==> src/rtl/alu_pkg.sv <==
// Shared definitions for the multi-cycle ALU: opcode encodings, FSM states and
// the divide-by-zero result fill.
package alu_pkg;

  localparam logic [3:0] OP_ADD = 4'b0001;
  localparam logic [3:0] OP_SUB = 4'b0010;
  localparam logic [3:0] OP_MUL = 4'b0011;
  localparam logic [3:0] OP_DIV = 4'b0101;
  localparam logic [3:0] OP_AND = 4'b0110;
  localparam logic [3:0] OP_OR  = 4'b0111;
  localparam logic [3:0] OP_NEG = 4'b1000;
  localparam logic [3:0] OP_NOT = 4'b1010;
  localparam logic [3:0] OP_SRA = 4'b1011;
  localparam logic [3:0] OP_SHL = 4'b1100;
  localparam logic [3:0] OP_SHR = 4'b1101;
  localparam logic [3:0] OP_ROL = 4'b1110;
  localparam logic [3:0] OP_ROR = 4'b1111;

  typedef enum logic [1:0] {
    ST_IDLE = 2'd0,
    ST_DIV  = 2'd1,
    ST_FIN  = 2'd2
  } state_e;

  // Divide by zero returns an all-ones quotient; the remainder is the dividend.
  localparam logic DIV0_LO_FILL = 1'b1;

endpackage

==> src/rtl/seq_divider.sv <==
// Iterative signed restoring divider: one quotient bit per cycle on |a|/|b|,
// W steps after start; done_o marks the final step with signed results valid.
module seq_divider #(
  parameter int W  = 32,
  parameter int CW = $clog2(W)
) (
  input  logic          clk,
  input  logic          clear,
  input  logic          start_i,
  input  logic [W-1:0]  a_i,
  input  logic [W-1:0]  b_i,
  output logic [CW-1:0] count_o,
  output logic          done_o,
  output logic [W-1:0]  quo_o,
  output logic [W-1:0]  rem_o
);

  logic          busy_q;
  logic [CW-1:0] cnt_q;
  logic [W-1:0]  rem_q;
  logic [W-1:0]  quo_q;
  logic [W-1:0]  dvs_q;
  logic          qneg_q;
  logic          rneg_q;

  logic [W:0]    trial;
  logic [W-1:0]  rem_n;
  logic [W-1:0]  quo_n;

  // quo_q shifts the dividend out at the top while quotient bits enter at the bottom.
  always_comb begin
    trial = {rem_q, quo_q[W-1]} - {1'b0, dvs_q};
    if (!trial[W]) begin
      rem_n = trial[W-1:0];
      quo_n = {quo_q[W-2:0], 1'b1};
    end else begin
      rem_n = {rem_q[W-2:0], quo_q[W-1]};
      quo_n = {quo_q[W-2:0], 1'b0};
    end
  end

  always_ff @(posedge clk) begin
    if (clear) begin
      busy_q <= 1'b0;
      cnt_q  <= '0;
      rem_q  <= '0;
      quo_q  <= '0;
      dvs_q  <= '0;
      qneg_q <= 1'b0;
      rneg_q <= 1'b0;
    end else if (start_i) begin
      busy_q <= 1'b1;
      cnt_q  <= CW'(W - 1);
      rem_q  <= '0;
      quo_q  <= a_i[W-1] ? -a_i : a_i;
      dvs_q  <= b_i[W-1] ? -b_i : b_i;
      qneg_q <= a_i[W-1] ^ b_i[W-1];
      rneg_q <= a_i[W-1];
    end else if (busy_q) begin
      rem_q <= rem_n;
      quo_q <= quo_n;
      cnt_q <= cnt_q - 1'b1;
      if (cnt_q == '0) begin
        busy_q <= 1'b0;
      end
    end
  end

  // Magnitude of -2^(W-1) wraps to itself, so the overflow case falls out naturally.
  assign quo_o   = qneg_q ? -quo_n : quo_n;
  assign rem_o   = rneg_q ? -rem_n : rem_n;
  assign done_o  = busy_q && (cnt_q == '0);
  assign count_o = cnt_q;

endmodule

==> src/rtl/alu_mc.sv <==
// Multi-cycle ALU: single-cycle logic/arith/shift/MUL, iterative signed DIV.
// One op per start/ready handshake, results in {z_hi,z_lo} with a done pulse.
module alu_mc
  import alu_pkg::*;
#(
  parameter int W   = 32,
  parameter int SHW = $clog2(W)
) (
  input  logic         clk,
  input  logic         clear,
  input  logic         start,
  output logic         ready,
  input  logic [3:0]   op,
  input  logic [W-1:0] a,
  input  logic [W-1:0] b,
  output logic [W-1:0] z_lo,
  output logic [W-1:0] z_hi,
  output logic         done,
  output logic         div_by_zero
);

  state_e         state_q, state_d;
  logic [W-1:0]   z_lo_q, z_lo_d;
  logic [W-1:0]   z_hi_q, z_hi_d;
  logic [W-1:0]   a_q, a_d;
  logic           done_q, done_d;
  logic           dz_q, dz_d;

  logic           div_start;
  logic [SHW-1:0] div_count;
  logic           div_done;
  logic [W-1:0]   div_quo;
  logic [W-1:0]   div_rem;

  logic [SHW-1:0] sh;
  logic [2*W-1:0] prod;
  logic [W-1:0]   alu_lo;
  logic [W-1:0]   alu_hi;

  seq_divider #(
    .W  (W),
    .CW (SHW)
  ) u_div (
    .clk     (clk),
    .clear   (clear),
    .start_i (div_start),
    .a_i     (a),
    .b_i     (b),
    .count_o (div_count),
    .done_o  (div_done),
    .quo_o   (div_quo),
    .rem_o   (div_rem)
  );

  assign sh   = b[SHW-1:0];
  assign prod = {{W{a[W-1]}}, a} * {{W{b[W-1]}}, b};

  // Single-cycle results; unlisted opcodes (and DIV) leave both halves unchanged.
  always_comb begin
    alu_lo = z_lo_q;
    alu_hi = z_hi_q;
    case (op)
      OP_ADD: alu_lo = a + b;
      OP_SUB: alu_lo = a - b;
      OP_MUL: {alu_hi, alu_lo} = prod;
      OP_AND: alu_lo = a & b;
      OP_OR:  alu_lo = a | b;
      OP_NOT: alu_lo = ~b;
      OP_NEG: alu_lo = -b;
      OP_SRA: alu_lo = $signed(a) >>> sh;
      OP_SHL: alu_lo = a << sh;
      OP_SHR: alu_lo = a >> sh;
      OP_ROL: alu_lo = (a << sh) | (a >> (W - int'(sh)));
      OP_ROR: alu_lo = (a >> sh) | (a << (W - int'(sh)));
      default: ;
    endcase
  end

  always_comb begin
    state_d   = state_q;
    z_lo_d    = z_lo_q;
    z_hi_d    = z_hi_q;
    a_d       = a_q;
    done_d    = 1'b0;
    dz_d      = dz_q;
    div_start = 1'b0;
    ready     = 1'b0;
    case (state_q)
      ST_IDLE: begin
        ready = 1'b1;
        if (start) begin
          a_d  = a;
          dz_d = 1'b0;
          if (op == OP_DIV) begin
            if (b == '0) begin
              dz_d    = 1'b1;
              state_d = ST_FIN;
            end else begin
              div_start = 1'b1;
              state_d   = ST_DIV;
            end
          end else begin
            z_lo_d = alu_lo;
            z_hi_d = alu_hi;
            done_d = 1'b1;
          end
        end
      end
      ST_DIV: begin
        // The last quotient bit is produced in FIN together with the sign fix-up.
        if (div_count == SHW'(1)) begin
          state_d = ST_FIN;
        end
      end
      ST_FIN: begin
        done_d  = 1'b1;
        state_d = ST_IDLE;
        if (dz_q) begin
          z_lo_d = {W{DIV0_LO_FILL}};
          z_hi_d = a_q;
        end else if (div_done) begin
          z_lo_d = div_quo;
          z_hi_d = div_rem;
        end
      end
      default: state_d = ST_IDLE;
    endcase
  end

  always_ff @(posedge clk) begin
    if (clear) begin
      state_q <= ST_IDLE;
      z_lo_q  <= '0;
      z_hi_q  <= '0;
      a_q     <= '0;
      done_q  <= 1'b0;
      dz_q    <= 1'b0;
    end else begin
      state_q <= state_d;
      z_lo_q  <= z_lo_d;
      z_hi_q  <= z_hi_d;
      a_q     <= a_d;
      done_q  <= done_d;
      dz_q    <= dz_d;
    end
  end

  assign z_lo        = z_lo_q;
  assign z_hi        = z_hi_q;
  assign done        = done_q;
  assign div_by_zero = dz_q;

endmodule

==> config.mk <==
export PLATFORM = ihp-sg13g2
export DESIGN_NAME = alu_mc
export DESIGN_NICKNAME = d
export VERILOG_FILES = /design/src/rtl/alu_pkg.sv /design/src/rtl/seq_divider.sv /design/src/rtl/alu_mc.sv
export SDC_FILE = /design/constraint.sdc
export NUM_CORES = 2
export LEC_CHECK = 0
export BUFFER_PORTS_ARGS = -buffer_cell sg13g2_buf_2
export CAP_MARGIN = 20
export CORE_MARGIN = 20
export CORE_UTILIZATION = 60
export CTS_CLUSTER_DIAMETER = 80
export DETAILED_ROUTE_END_ITERATION = 8
export PLACE_DENSITY = 0.72
export RECOVER_POWER = 100
export SKIP_CTS_REPAIR_TIMING = 1
export SLEW_MARGIN = 20
export SYNTH_ARGS = -nofsm -noshare
export SYNTH_HDL_FRONTEND = slang
export SYNTH_SLANG_ARGS = --single-unit
==> constraint.sdc <==
create_clock -name clk -period 16.6 [get_ports clk]
set_input_delay 1.66 -clock clk [delete_from_list [all_inputs] [get_ports clk]]
set_output_delay 1.66 -clock clk [all_outputs]
set_load 0.02 [all_outputs]
== Word-level counts from Yosys, hierarchy flattened ==
Index checks and enable logic that the tools add are counted.

* Flip-flop bits (word level): 204

* Bitwise gates (word level): 6
* Eq/ne operators: 23
* Multiply operators: 1
* Reductions and logical operators: 11
* Shift-type cells: 5
* $add $sub $neg: 9
* Multiplexer cells: 40

{| class="wikitable"
|+ Operators by type and width
! kind !! number
|-
| 32-bit 2-to-1 mux || 16
|-
| 32-bit one-hot mux with 12 select lines || 1
|-
| 32-bit negation || 4
|-
| 32-bit one-hot mux with 2 select lines || 2
|-
| 32-bit bitwise OR || 3
|-
| 32-bit by 32-bit multiplier with 64-bit output || 1
|-
| 33-bit by 32-bit subtractor with 33-bit output || 1
|-
| 32-bit adder || 1
|-
| 32-bit bitwise AND || 1
|-
| 32-bit logical NOT || 1
|-
| 32-bit NOT || 1
|-
| 32-bit by 32-bit left shift with 32-bit output || 1
|-
| 32-bit by 5-bit left shift with 32-bit output || 1
|-
| 32-bit by 32-bit >> shifter with 32-bit output || 1
|-
| 32-bit by 5-bit >> shifter with 32-bit output || 1
|-
| 32-bit by 5-bit >>> shifter with 32-bit output || 1
|-
| 32-bit subtractor || 1
|-
| 4-bit equality test, second input constant || 7
|-
| 1-bit 2-to-1 mux || 13
|-
| 13-bit by 1-bit != test with 1-bit output, second input constant || 1
|-
| 4-bit by 3-bit equality test with 1-bit output, second input constant || 3
|-
| 5-bit 2-to-1 mux || 2
|-
| 5-bit AND reduction || 2
|-
| 4-bit by 2-bit equality test with 1-bit output, second input constant || 2
|-
| other kinds (20) || 27
|}

== Logic depth before layout (Yosys ltp) ==
* Depth after elaboration: 7
* Depth in mapped cells: 56

== Modules after synthesis ==
From an unflattened synthesis, not the netlist that was laid out.

* Cells, all modules: 13729
* Area, all modules: 148175.8 um2

{| class="wikitable"
|+ Modules (own cells, without submodules)
! module !! sequential area each (um2) !! area an instance (um2) !! instances !! cells each
|-
| alu_mc || 4898.9 || 129545.9 || 1 || 12228
|-
| seq_divider || 5094.8 || 18629.9 || 1 || 1501
|}

== Worst setup path before layout ==
No wires, ideal clock.

* Path type: input to register
* From: input port a[5]
* To: register z_hi_q[30] (netlist: z_hi[30])
* Buffers on the path: 13
* Slack: 9670 ps
* Stages: 52
* Required time: 16474 ps
* Arrival: 6804 ps
* Cells stage by stage: buf_8 buf_8 buf_16 buf_8 nand2_1 o21ai_1 nand2_1 xor2_1 xnor2_1 buf_1 mux2_1 and4_1 buf_1 nand4_1 buf_1 o21ai_1 buf_2 xnor2_1 (+16 left out) buf_2 a221oi_1 or4_1 a21o_1 nand2_1 and2_1 o21ai_1 nand2b_1 a22oi_1 inv_1 a221oi_1 buf_1 nand2_1 a21oi_1 a21oi_1 xnor2_1 nand2_1 a21oi_1

* Cells in the longest elaborated chain, start to end: 5

{| class="wikitable"
|+ RTL lines
! element !! RTL line !! RTL
|-
| start, declared || alu_mc.sv:14 || <nowiki>input logic [W-1:0] a,</nowiki>
|-
| 32-bit by 32-bit multiplier with 64-bit output || alu_mc.sv:56 || <nowiki>assign prod = {{W{a[W-1]}}, a} * {{W{b[W-1]}}, b};</nowiki>
|-
| 32-bit 2-to-1 mux || alu_mc.sv:62 || <nowiki>case (op)</nowiki>
|-
| 32-bit 2-to-1 mux || alu_mc.sv:94 || <nowiki>if (op == OP_DIV) begin</nowiki>
|-
| 32-bit 2-to-1 mux || alu_mc.sv:91 || <nowiki>if (start) begin</nowiki>
|-
| 32-bit one-hot mux with 2 select lines || alu_mc.sv:88 || <nowiki>case (state_q)</nowiki>
|-
| end signal, assigned || alu_mc.sv:141 || <nowiki>z_hi_q <= z_hi_d;</nowiki>
|-
| end, declared || alu_mc.sv:24 || <nowiki>logic [W-1:0] z_hi_q, z_hi_d;</nowiki>
|}

No other way between the ends. The select of a mux whose other input is x is not followed.
A chain may end at the register's enable or synchronous reset.

== Final worst setup path ==
* From: input port b[8]
* To: register z_hi_q[29] (netlist: z_hi[29])

* Cells in the longest elaborated chain, start to end: 5

{| class="wikitable"
|+ RTL lines
! element !! RTL line !! RTL
|-
| start, declared || alu_mc.sv:15 || <nowiki>input logic [W-1:0] b,</nowiki>
|-
| 32-bit by 32-bit multiplier with 64-bit output || alu_mc.sv:56 ||
|-
| 32-bit 2-to-1 mux || alu_mc.sv:62 ||
|-
| 32-bit 2-to-1 mux || alu_mc.sv:94 ||
|-
| 32-bit 2-to-1 mux || alu_mc.sv:91 ||
|-
| 32-bit one-hot mux with 2 select lines || alu_mc.sv:88 ||
|}

No other way between the ends. The select of a mux whose other input is x is not followed.

==> metrics.txt <==
area delta synth->final -3.36%; Inserted Clock Buffers 32; global-route wire length before repair about 560 mm; Crit path required time between 15 and 20 ns; DIE AREA between 200,000 and 300,000 um^2; largest net degree at the start of global routing 9; RSZ-0062 raised after global routing false; max incr delay on CP roughly 0.35 ns; CP Launch Type input port; # rows 127; vias in the first global route 80.7k; drt pass-1 iters 8; Storage cell area 9990 um^2; crit path DAT around 9.4 ns; synth warn 1; Syn Std Cell Area 142,000 um^2; footprint of the multi-input gates 114,000 um^2; WHS 0.296 ns; wire length per cell 29.3 um; slew at the pin with the worst max-slew slack 1.03 ns; tapcell count 0; H-tree Lvls 2; Max-Cap Viols 0; reg2reg setup slack about 9.8 ns; Top FF cell, synth dfrbpq_1; cell taking the most area after synthesis xnor2_1; synth top area cells xnor2_1 (18%), nand2_1 (11%), o21ai_1 (8.9%); register area share after synthesis 0.0705; DPL Wire Length 329 mm; crit path time final 9.24 ns; Clock Skew 0.00974 ns; setup TNS 0 ns; DRT iter0 DRCs ~7.6k; CORE AREA 233,000 um^2; r2r worst-path depth 40; Hold Vio Cnt, Final 0; FILL cells between 10k and 15k; via-per-instance ratio between 6 and 7; Reg clk slew, reported paths 0.03 ns; Slew headroom 0.590; Synth Register Bits 204; Top Ports 138; Critical R2R Launch u_div.dvs_q[0]; Max FO, Critical Path 8; CP startpoint b[8]; FMAX 108 MHz; Worst setup EP type flip-flop; Metal4 WL post-DR 42.9 mm; final setup fails 0; initial cell density of the core 0.608; top layer in use Metal5; fin crit share 0.557; status completed; DIE HEIGHT 526 um; max-fanout violation count 0; Setup crit end z_hi[29]; wire length on Metal2 roughly 160 mm; Mapped Cells 13.4k; Critical Setup Path Class input port to flip-flop; Metal3 Routed Length 168 mm; Final GP Congestion 0.722; Synth Area per Inst roughly 11 um^2; PortBufs 137; deepest clock path buffer count 3; Overflow after GRT 0; Worst Hold Class flip-flop to flip-flop; Crit-path slowest cell buf_1; distinct cell type count after synthesis 39; Total GRT Usage 0.168; r2r endpoint z_hi[31]; CTS sink count 204; DR vias 88.6k; die width 526 um; share of cells above drive strength 1 0.00708; drt drc 0; drt total wl 381 mm; share of the synthesized area in the top cell type 0.184; Pins Over Slew Limit 0; initial antenna violation count 6; insertion delay to the later sink of the worst-skew pair 0.26 ns; ANT nets after route 0; root buf cell buf_16; Nets 13.1k; CTS tree built
[cell type report]
class | instances | area share
diodes | 1 | 0.0000397
clock buffers | 35 | 0.0113
clock inverters | 3 | 0.000159
repair buffers | 1116 | 0.0597
tie cells | 204 | 0.0108
flip-flops and latches | 204 | 0.0730
inverters | 292 | 0.0117
multi-input cells | 11100 | 0.833
[kinds of logic (layout without fill, tap and decap cells)]
kind of cell	count (synthesis)	after routing	share of synthesized area
buffers and inverters	2026	1446	0.124
AO/OA/AOI/OAI	3129	3129	0.220
multiplexers	185	185	0.0259
flip-flops	204	204	0.0705
AND/OR/NAND/NOR	5431	5431	0.315
other	1	205	0.0000512
XOR/XNOR	2388	2388	0.245
[cells in the final DEF, fill, tap and decap left out, types with 58 or more instances in the layout]
cell type and n:
xor2_1 591, o21ai_1 1388, nand3_1 252, nor2b_1 184, nor4_1 58, xnor2_1 1797, nand2b_1 300, tiehi 204
a21o_1 303, a221oi_1 200, nand2_1 2183, or2_1 266, and3_1 65, mux2_1 169, nand4_1 243, buf_1 1072
inv_1 292, nor2_1 1152, dfrbpq_1 204, nor3_1 239, a21oi_1 921, a22oi_1 313, and2_1 332
[flip-flops by register name (all words and copies together), names as in the netlist]
signal,count
u_div.quo_q,32
done,1
u_div.dvs_q,32
div_by_zero,1
u_div.busy_q,1
a_q,32
u_div.rneg_q,1
u_div.qneg_q,1
z_lo,32
state_q,2
z_hi,32
u_div.rem_q,32
u_div.count_o,5
[cells in the mapped netlist, drive strengths merged, types with 15 or more instances]
master / number
nand2: 2185
nor2: 1153
nor4: 59
a22oi: 313
xor2: 591
nand2b: 300
or4: 15
nor3: 241
nand4: 243
or2: 266
buf: 1734
a21oi: 925
nand3: 252
or3: 53
xnor2: 1797
a21o: 303
and4: 34
and2: 332
nand3b: 49
o21ai: 1388
mux4: 16
inv: 292
dfrbpq: 204
a221oi: 200
mux2: 169
and3: 65
nor2b: 184
[worst min-delay path by stage]
stage / slack [ns] / start / cells after the start / endpoint
after global routing: 0.31 / z_hi[4] / 2 / z_hi[4]
after global placement: 0.29 / z_hi[4] / 2 / z_hi[4]
after floorplan: 0.28 / a_q[24] / 2 / a_q[24]
after CTS: 0.30 / a_q[24] / 2 / a_q[24]
final: 0.30 / z_hi[0] / 2 / z_hi[0]
after detailed placement: 0.29 / a_q[24] / 2 / a_q[24]
[metrics by stage]
stage	utilization	instances	setup slack (ns)	instance area [um^2]
floorplan	-	13600	9.67	143000
global placement	0.582	12900	7.74	136000
detailed placement	0.582	12900	7.43	136000
CTS	0.588	13000	7.72	137000
global route	0.587	13000	6.86	137000
finish	0.587	13000	7.36	137000
[metal layers]
metal | GRT usage | up-vias
Metal3 | 0.273 | 5094
Metal2 | 0.372 | 40100
Metal5 | 0.00871 | -
Metal4 | 0.0302 | 397
Metal1 | - | 43000
[critical path: cells and delay by family]
kind | cells | cell delay, ns
buffers and inverters | 8 | 1.79
and+or+nand+nor | 9 | 1.31
muxes | 1 | 0.20
xor gates and xnor gates | 10 | 1.72
AOI/OAI and AO/OA | 20 | 2.64
Power is not shown: default switching activity piles up to over one toggle a cycle in this logic, so the estimate is an artifact.
